**config.mk**
```make
export PLATFORM = ihp-sg13g2
export DESIGN_NAME = control_botones
export DESIGN_NICKNAME = d
export VERILOG_FILES = /design/src/rtl/control_botones_pkg.sv /design/src/rtl/control_botones_antirrebote.sv /design/src/rtl/control_botones.sv
export SDC_FILE = /design/constraint.sdc
export NUM_CORES = 1
export LEC_CHECK = 0
export ABC_AREA = 0
export BUFFER_PORTS_ARGS = -buffer_cell sg13g2_buf_2
export CAP_MARGIN = 20
export CELL_PAD_IN_SITES_DETAIL_PLACEMENT = 0
export CELL_PAD_IN_SITES_GLOBAL_PLACEMENT = 2
export CORE_ASPECT_RATIO = 0.5
export CORE_UTILIZATION = 43
export DETAILED_ROUTE_END_ITERATION = 12
export GPL_TIMING_DRIVEN = 0
export PLACE_DENSITY_LB_ADDON = 0.1
export REMOVE_ABC_BUFFERS = 1
export SYNTH_ARGS = -nofsm -noshare
export SYNTH_HDL_FRONTEND = slang
export SYNTH_SLANG_ARGS = --single-unit
export TNS_END_PERCENT = 20
```
**constraint.sdc**
```tcl
create_clock -name clk -period 1.5 [get_ports clk]
set_input_delay 0.15 -clock clk [delete_from_list [all_inputs] [get_ports clk]]
set_output_delay 0.15 -clock clk [all_outputs]
set_load 0.01 [all_outputs]
```
**src/rtl/control_botones_pkg.sv**
```systemverilog
// control_botones_pkg: test FSM state encoding, selector limit and released reset levels
package control_botones_pkg;
  typedef enum logic [2:0] {T_IDLE, T_HOLD, T_WAIT_REL, T_SELECT, T_COMMIT} t_state_e;
  localparam logic [3:0] SEL_MAX = 4'd9;
  localparam logic BTN_RELEASED = 1'b1;
  localparam logic GIRO_RELEASED = 1'b0;
  localparam int MS_W = 16;
endpackage

```
**src/rtl/control_botones_antirrebote.sv**
```systemverilog
// antirrebote: 2-FF sync + debounce + press (1->0) pulse; i_raw in, o_level stable level, o_press one-clock pulse
module antirrebote import control_botones_pkg::*; #(
  parameter int DEB_CYCLES = 50000,
  parameter logic RST_VAL = BTN_RELEASED
) (
  input  logic clk,
  input  logic rst,
  input  logic i_raw,
  output logic o_level,
  output logic o_press
);
  localparam int CW = $clog2(DEB_CYCLES + 1);
  logic r_s1, r_s2, r_stable, r_stable_d, r_press;
  logic [CW-1:0] r_cnt;
  logic w_accept;
  assign w_accept = (r_s2 != r_stable) && (r_cnt == CW'(DEB_CYCLES - 1));
  always_ff @(posedge clk) begin
    if (!rst) begin
      r_s1 <= RST_VAL;
      r_s2 <= RST_VAL;
      r_stable <= RST_VAL;
      r_stable_d <= RST_VAL;
      r_press <= 1'b0;
      r_cnt <= '0;
    end else begin
      r_s1 <= i_raw;
      r_s2 <= r_s1;
      r_cnt <= (r_s2 == r_stable || w_accept) ? '0 : r_cnt + CW'(1);
      r_stable <= w_accept ? r_s2 : r_stable;
      r_stable_d <= r_stable;
      r_press <= r_stable_d & ~r_stable;
    end
  end
  assign o_level = r_stable;
  assign o_press = r_press;
endmodule

```
**src/rtl/control_botones.sv**
```systemverilog
// control_botones: debounced command pulses, giro level, long-press test entry and pulseTest selector
module control_botones import control_botones_pkg::*; #(
  parameter int DEB_CYCLES = 50000,
  parameter int TICK_DIV = 50000,
  parameter int LONG_PRESS_MS = 3000,
  parameter int SEL_TIMEOUT_MS = 2000
) (
  input  logic       clk,
  input  logic       rst,
  input  logic       btn_sleep_raw,
  input  logic       btn_awake_raw,
  input  logic       btn_feed_raw,
  input  logic       btn_play_raw,
  input  logic       btn_test_raw,
  input  logic       giro_raw,
  output logic       botonSleep,
  output logic       botonAwake,
  output logic       botonFeed,
  output logic       botonPlay,
  output logic       giro,
  output logic       botonTest,
  output logic [3:0] pulseTest,
  output logic       test_active
);
  localparam int TW = $clog2(TICK_DIV);
  logic [4:0] w_raw, w_lvl, w_press;
  logic w_unused_giro_press, w_tick;
  logic [TW-1:0] r_tick_cnt;
  t_state_e r_state, w_state_n;
  logic [MS_W-1:0] r_hold_ms, w_hold_n, r_idle_ms, w_idle_n;
  logic [3:0] r_sel, w_sel_n;
  logic r_test_active, w_active_n, r_boton_test, w_btest_n;
  assign w_raw = {btn_test_raw, btn_play_raw, btn_feed_raw, btn_awake_raw, btn_sleep_raw};
  for (genvar g = 0; g < 5; g++) begin : g_btn
    antirrebote #(.DEB_CYCLES(DEB_CYCLES), .RST_VAL(BTN_RELEASED)) u_deb (
      .clk(clk), .rst(rst), .i_raw(w_raw[g]), .o_level(w_lvl[g]), .o_press(w_press[g]));
  end
  antirrebote #(.DEB_CYCLES(DEB_CYCLES), .RST_VAL(GIRO_RELEASED)) u_giro (
    .clk(clk), .rst(rst), .i_raw(giro_raw), .o_level(giro), .o_press(w_unused_giro_press));
  assign w_tick = r_tick_cnt == TW'(TICK_DIV - 1);
  always_comb begin
    w_state_n = r_state;
    w_hold_n = r_hold_ms;
    w_idle_n = r_idle_ms;
    w_sel_n = r_sel;
    w_active_n = r_test_active;
    w_btest_n = 1'b0;
    case (r_state)
      T_IDLE: begin
        if (w_press[4]) begin
          w_state_n = T_HOLD;
          w_hold_n = '0;
        end
      end
      T_HOLD: begin
        if (w_lvl[4]) w_state_n = T_IDLE;
        else if (w_tick) begin
          w_hold_n = r_hold_ms + MS_W'(1);
          if (w_hold_n == MS_W'(LONG_PRESS_MS)) begin
            w_state_n = T_WAIT_REL;
            w_btest_n = 1'b1;
            w_active_n = 1'b1;
          end
        end
      end
      T_WAIT_REL: begin
        if (w_lvl[4]) begin
          w_state_n = T_SELECT;
          w_sel_n = 4'd0;
          w_idle_n = '0;
        end
      end
      T_SELECT: begin
        if (w_press[4]) begin
          w_sel_n = (r_sel == SEL_MAX) ? 4'd1 : r_sel + 4'd1;
          w_idle_n = '0;
        end else if (w_tick) begin
          w_idle_n = r_idle_ms + MS_W'(1);
          if (w_idle_n == MS_W'(SEL_TIMEOUT_MS)) begin
            w_state_n = (r_sel != 4'd0) ? T_COMMIT : T_IDLE;
            w_active_n = 1'b0;
          end
        end
      end
      T_COMMIT: begin
        w_state_n = T_IDLE;
        w_sel_n = 4'd0;
      end
      default: w_state_n = T_IDLE;
    endcase
  end
  always_ff @(posedge clk) begin
    if (!rst) begin
      r_tick_cnt <= '0;
      r_state <= T_IDLE;
      r_hold_ms <= '0;
      r_idle_ms <= '0;
      r_sel <= 4'd0;
      r_test_active <= 1'b0;
      r_boton_test <= 1'b0;
    end else begin
      r_tick_cnt <= w_tick ? '0 : r_tick_cnt + TW'(1);
      r_state <= w_state_n;
      r_hold_ms <= w_hold_n;
      r_idle_ms <= w_idle_n;
      r_sel <= w_sel_n;
      r_test_active <= w_active_n;
      r_boton_test <= w_btest_n;
    end
  end
  assign botonSleep = w_press[0] & ~r_test_active;
  assign botonAwake = w_press[1] & ~r_test_active;
  assign botonFeed = w_press[2] & ~r_test_active;
  assign botonPlay = w_press[3] & ~r_test_active;
  assign botonTest = r_boton_test;
  assign test_active = r_test_active;
  assign pulseTest = (r_state == T_COMMIT) ? r_sel : 4'd0;
endmodule

```
# Yosys cells after proc, flatten, opt, wreduce, memory -nomap -nowiden

Cells that the tools add are included.

Input bits: 8
Register bits: 181

$add $sub $neg: 10
Mux-type cells: 31
Bitwise operators: 18
Equality and inequality tests: 38
Reduce and logical (&&, ||, !) cells: 31

Operators with widths:

| cell                                                               | count |
|---|---|
| 16-bit by 1-bit adder with 16-bit output (second input constant)   | 9 |
| 16-bit == test (second input constant)                             | 7 |
| 16-bit 2-to-1 mux                                                  | 6 |
| 16-bit one-hot mux with 2 select lines                             | 2 |
| 3-bit 2-to-1 mux                                                   | 9 |
| 16-bit by 11-bit == test with 1-bit output (second input constant) | 1 |
| 16-bit by 12-bit == test with 1-bit output (second input constant) | 1 |
| 4-bit 2-to-1 mux                                                   | 4 |
| 7-bit AND reduction                                                | 2 |
| 2-bit OR reduction                                                 | 7 |
| 2-bit != test (second input constant)                              | 6 |
| 3-bit one-hot mux with 4 select lines                              | 1 |
| 4-bit one-hot mux with 3 select lines                              | 1 |
| 1-bit AND                                                          | 9 |
| 3-bit by 2-bit != test with 1-bit output (second input constant)   | 3 |
| 1-bit NOT                                                          | 9 |
| 1-bit 2-to-1 mux                                                   | 7 |
| 1-bit == test                                                      | 6 |
| 3-bit by 2-bit == test with 1-bit output (second input constant)   | 2 |
| 1-bit logical AND                                                  | 6 |
| 1-bit logical OR                                                   | 6 |
| 1-bit != test                                                      | 6 |
| 2-bit by 1-bit != test with 1-bit output (second input constant)   | 3 |
| 3-bit AND reduction                                                | 2 |
| 11 further kinds                                                   | 13 |

# Logic depth before layout (Yosys ltp)

Depth in word-level cells: 6
Mapped depth: 9
Mapped depth without buffers: 5

# Cells and area by module

From an unflattened synthesis, not the netlist that was laid out.

Cell total of the unflattened synthesis: 963
Area total of the unflattened synthesis: 16852.1 µm²

By module, submodules not included:

| module                            | area each (µm²) | instances | cells an instance |
|---|---|---|---|
| antirrebote at g_btn[0].u_deb ... | 1807.1          | 5         | 96 |
| control_botones                   | 6007.4          | 1         | 387 |
| antirrebote at u_giro             | 1809.0          | 1         | 96 |

# Worst setup path before layout

No wires, ideal clock.

Kind: register to register
From: register r_tick_cnt[0]
To: register r_hold_ms[8]
Data required time: 1.362 ns
Data arrival time: 1.134 ns
Stages on the path, launching flop included: 8
Buffers on the path: 2
Setup slack: 0.228 ns
Clock period less this slack: 1.272 ns
Cell sequence: dfrbpq_1 buf_8 nand4_1 or4_1 buf_4 nor4_2 nand3_1 a221oi_1

Word-level cells in the longest chain between the ends: 3

RTL lines:

| element                              | line                   | RTL |
|---|---|---|
| start: declaration                   | control_botones.sv:28  | `logic [TW-1:0] r_tick_cnt;` |
| start signal: assignment             | control_botones.sv:102 | `r_tick_cnt <= w_tick ? '0 : r_tick_cnt + TW'(1);` |
| 16-bit == test                       | control_botones.sv:40  | `assign w_tick = r_tick_cnt == TW'(TICK_DIV - 1);` |
| 2-bit != test (no source line)       | --                     |  |
| 4-bit AND reduction (no source line) | --                     |  |
| end signal: assignment               | control_botones.sv:104 | `r_hold_ms <= w_hold_n;` |
| end: declaration                     | control_botones.sv:30  | `logic [MS_W-1:0] r_hold_ms, w_hold_n, r_idle_ms, w_idle_n;` |

Every way passes these cells.
A chain may end at the register's enable or synchronous reset.

# Final worst setup path

From: register g_btn[2].u_deb.r_cnt[0]
To: register g_btn[2].u_deb.r_cnt[13]

Word-level cells in the longest chain between the ends: 4
Elaborated cells between the ends (all ways): 5
Those cells by class: add/sub: 1; eq/ne: 1; reduce/logical: 3

RTL lines:

| element                                                                                          | line                              | RTL |
|---|---|---|
| start: declaration                                                                               | control_botones_antirrebote.sv:14 | `logic [CW-1:0] r_cnt;` |
| start signal: assignment                                                                         | control_botones_antirrebote.sv:28 | `r_cnt <= (r_s2 == r_stable \|\| w_accept) ? '0 : r_cnt + CW'(1);` |
| parallel branches: the longest is 4 deep, another holds 16-bit by 1-bit adder with 16-bit output | --                                |  |

Parallel ways; which one is timed is not known.

==> impl_metrics.csv <==
group,metric,value,unit
status,outcome,"finished, violations left",
status,violations,"fanout limit",
pwr,power_switching,0.00196,W
synthesis,syn_avg_cell_area,16.5,sq um
detailed_routing,vias,7024,
detailed_routing,drt_iter0_drc,374,
clock_network,clk-insertion-delay-late,290,ps
synthesis,synth_warnings,1,
critical_path,required,1660,ps
clock_network,cts_made_buffers,49,
clock_network,cts_tree,"built",
critical_path,r2r-start,"g_btn[2].u_deb.r_cnt[0]",
pwr,power.internal,0.0113,W
layout,num_antenna_cells,0,
critical_path,start_kind,"flop",
pwr,p_clk_share,49.7,%
synthesis,ys_seq_area_share,52.4,%
pwr,ir_drop,10000,uV
placement,placed_cell_area,18100,sq um
detailed_routing,antenna_left,0,
detailed_routing,first_pass_iters,4,
job,maxCapViolations,0,
pwr,finalPower,0.0133,W
critical_path,rrSetupSlack,7,ps
placement,place_congestion,0.440,
pwr,p_leak,1180,nW
sta,period_minus_slack,1490,ps
synthesis,synth_cells,1023,
synthesis,syn_area,16900,sq um
detailed_routing,wl_metal2,14300,microns
critical_path,crit_type,"flop to flop",
layout,stdcell_count,1300,
sta,clock_skew,7.51,ps
sta,drv_fanout,1,
floorplanning,die_y,175,microns
sta,rsz0062_at_grt,"true",
detailed_routing,route.metal4.wl,483,microns
clock_network,htreeDepth,5,
grt,grt_pass1_vias,7206,
detailed_routing,wl_per_cell,20.0,microns
sta,final_max_slew_viol_count,0,
min_path,min_from,"rst",
floorplanning,core_area,38100,sq um
sta,max_freq,670,MHz
layout,area_growth,24.1,%
sta,tns,0,ps
floorplanning,ios,19,
sta,slew_headroom,81.3,%
critical_path,cp.arrival,1660,ps
layout,nNetsFinal,1299,
grt,grt_use_total,6.39,%
clock_network,cts_root_buffer,"buf_16",
sta,setup_viol,0,
floorplanning,fp-row-count,36,
grt,grt_overflow,0,
floorplanning,tap_cells,0,
sta,hold_violations,0,
detailed_routing,drc,0,
pwr,swShare,14.8,%
detailed_routing,viasPerCell,5.40,
floorplanning,start_util,44.4,%
layout,fin_area,21000,sq um
detailed_routing,wl_metal3,11200,microns
critical_path,end_kind,"flop",
critical_path,critPathMaxFanout,8,
synthesis,ys_ff_latch,181,
critical_path,crit_path_start,"g_btn[2].u_deb.r_cnt[0]",
placement,place_ws,-205,ps
pwr,p_seq_share,49.2,%
clock_network,clkSinkCount,181,
placement,post-place-cells,1198,
grt,grt_pass1_wl,43500,microns
layout,final_layout_size_suffix_gt1_share,9.46,%
pwr,p_per_area,632,nW/um^2
floorplanning,fp.dieArea,55300,sq um
pwr,p_comb_share,1.1,%
grt,grt_antenna_before_repair,0,
detailed_routing,wl,26000,microns
floorplanning,fp.dieW,316,microns
sta,worstMarginPinSlew,468,ps
synthesis,synth_cell_types,32,
clock_network,clock_path_buffers,3,
sta,finalCritPeriodShare,99.6,%
placement,portBuffers,18,
grt,grt_max_degree,17,
clock_network,path_clk_slew,20,ps
min_path,min_path_type,"input pin to flop",
sta,setup_ws,6.70,ps
placement,dp_hpwl,18200,microns
## stage by stage
stage / util [%] / hold WS (ps)
after floorplan: - / 223
after global placement: 46.7 / 250
after detailed placement: 47.6 / 247
after CTS: 54.2 / 192
after global routing: 55.2 / 211
final: 55.2 / 210
## sequential cells by signal (all words and copies together), names as in the netlist
name,cells
botonTest,1
g_btn.u_deb.o_level,5
g_btn.u_deb.o_press,5
g_btn.u_deb.r_cnt,80
g_btn.u_deb.r_s1,5
g_btn.u_deb.r_s2,5
g_btn.u_deb.r_stable_d,5
r_hold_ms,16
r_idle_ms,16
r_sel,4
r_state,3
r_tick_cnt,16
test_active,1
u_giro.o_level,1
u_giro.r_cnt,16
u_giro.r_s1,1
u_giro.r_s2,1
## what timing repair did
action | in CTS | in global routing
pin swaps | 10 | 19
hold endpoints to repair | 6 | 0
gates resized for setup | 11 | 27
hold buffers | 6 | 0
endpoints found under the setup margin | 89 | 108
setup buffers | 9 | 27
gates cloned | 0 | 0
## cells in the final DEF, fill, tap and decap left out, drive strengths merged
master | synthesis | routed
a21o | 4 | 4
a21oi | 30 | 30
a221oi | 10 | 10
a22oi | 6 | 6
and2 | 25 | 25
and3 | 5 | 5
and4 | 4 | 4
buf | 69 | 149
dfrbpq | 181 | 181
dlygate4sd3 | 0 | 6
inv | 45 | 56
mux2 | 12 | 12
nand2 | 103 | 103
nand2b | 33 | 33
nand3 | 48 | 48
nand3b | 6 | 6
nand4 | 56 | 56
nor2 | 168 | 168
nor2b | 13 | 13
nor3 | 35 | 35
nor4 | 28 | 28
o21ai | 21 | 21
or2 | 5 | 5
or4 | 3 | 3
tiehi | 1 | 181
xnor2 | 57 | 57
xor2 | 55 | 55
## routing by layer
metal / vias to the layer above / track usage, % / share of wire, %
Metal3: 96 / 10.3 / 43
Metal2: 3003 / 15.7 / 55
Metal4: 4 / 0.0155 / 1.9
Metal5: - / 0 / 0.038
Metal1: 3921 / - / -
## layout make-up
| cell class | count | area [sq um] |
|---|---|---|
| fill | 2077 | 17100 |
| sequential | 181 | 8870 |
| multi-input combinational | 727 | 7340 |
| clock buffer | 49 | 2220 |
| tie | 181 | 1310 |
| timing repair buffer | 106 | 958 |
| inverter | 45 | 245 |
| clock inverter | 11 | 59.9 |
## path summary, 6_finish.rpt
| path | to | depth (start not counted) |
|---|---|---|
| worst max-delay path | g_btn[2].u_deb.r_cnt[13] | 5 |
| worst max register to register | g_btn[2].u_deb.r_cnt[13] | 5 |
| worst min-delay path | g_btn[3].u_deb.r_s2 | 3 |
| worst min register to register | g_btn[1].u_deb.o_press | 2 |
## power groups by stage
stage	Combinational [W]	Clock [W]	Sequential (W)
6_report	0.000145	0.00660	0.00652
5_1_grt	0.000169	0.00693	0.00652
4_1_cts	0.000139	0.00671	0.00652
3_5_place_dp	0.000129	0	0.00657
3_3_place_gp	0.000113	0	0.00657
2_1_floorplan	0.0000799	0	0.00656
## synthesized netlist by cell type
| cell | number | share of area [%] |
|---|---|---|
| nand4_1 | 56 | 3.6 |
| buf_8 | 2 | 0.28 |
| or2_1 | 5 | 0.27 |
| mux2_1 | 12 | 1.3 |
| and3_1 | 5 | 0.38 |
| o21ai_1 | 21 | 1.1 |
| or4_1 | 3 | 0.26 |
| nor4_2 | 6 | 0.77 |
| tiehi | 1 | 0.043 |
| a221oi_1 | 10 | 0.86 |
| buf_1 | 40 | 1.7 |
| nor2_1 | 167 | 7.2 |
| buf_2 | 25 | 1.3 |
| nand3b_1 | 6 | 0.45 |
| dfrbpq_1 | 181 | 52 |
| and2_1 | 25 | 1.3 |
| nand2_1 | 103 | 4.4 |
| buf_4 | 2 | 0.17 |
| a21o_1 | 4 | 0.30 |
| nor2b_1 | 13 | 0.70 |
| xnor2_1 | 57 | 4.9 |
| nand2b_1 | 33 | 1.8 |
| a21oi_1 | 30 | 1.6 |
| nor2_2 | 1 | 0.064 |
| a22oi_1 | 6 | 0.38 |
| inv_1 | 45 | 1.4 |
| nand3_1 | 48 | 2.6 |
| nor3_2 | 1 | 0.097 |
| nor4_1 | 22 | 1.4 |
| nor3_1 | 34 | 1.8 |
| xor2_1 | 55 | 4.7 |
| and4_1 | 4 | 0.34 |
## worst max-delay path: stages (launching register included)
cell and delay, ps:
dfrbpq_1 220, nand4_1 410, nor4_1 400, nand3_1 160, xnor2_1 120, nor2_1 50
## kinds of logic (layout without fill, tap and decap cells)
family | after synthesis | in the layout | share of synthesized area (%)
AOI/OAI and AO/OA | 71 | 71 | 4.28
xor gates and xnor gates | 112 | 112 | 9.61
buffers and inverters | 114 | 211 | 4.95
DFF | 181 | 181 | 52.4
muxes | 12 | 12 | 1.29
other | 1 | 181 | 0.0429
and+or+nand+nor | 532 | 532 | 27.4
Power figures use the tool's default switching activity.
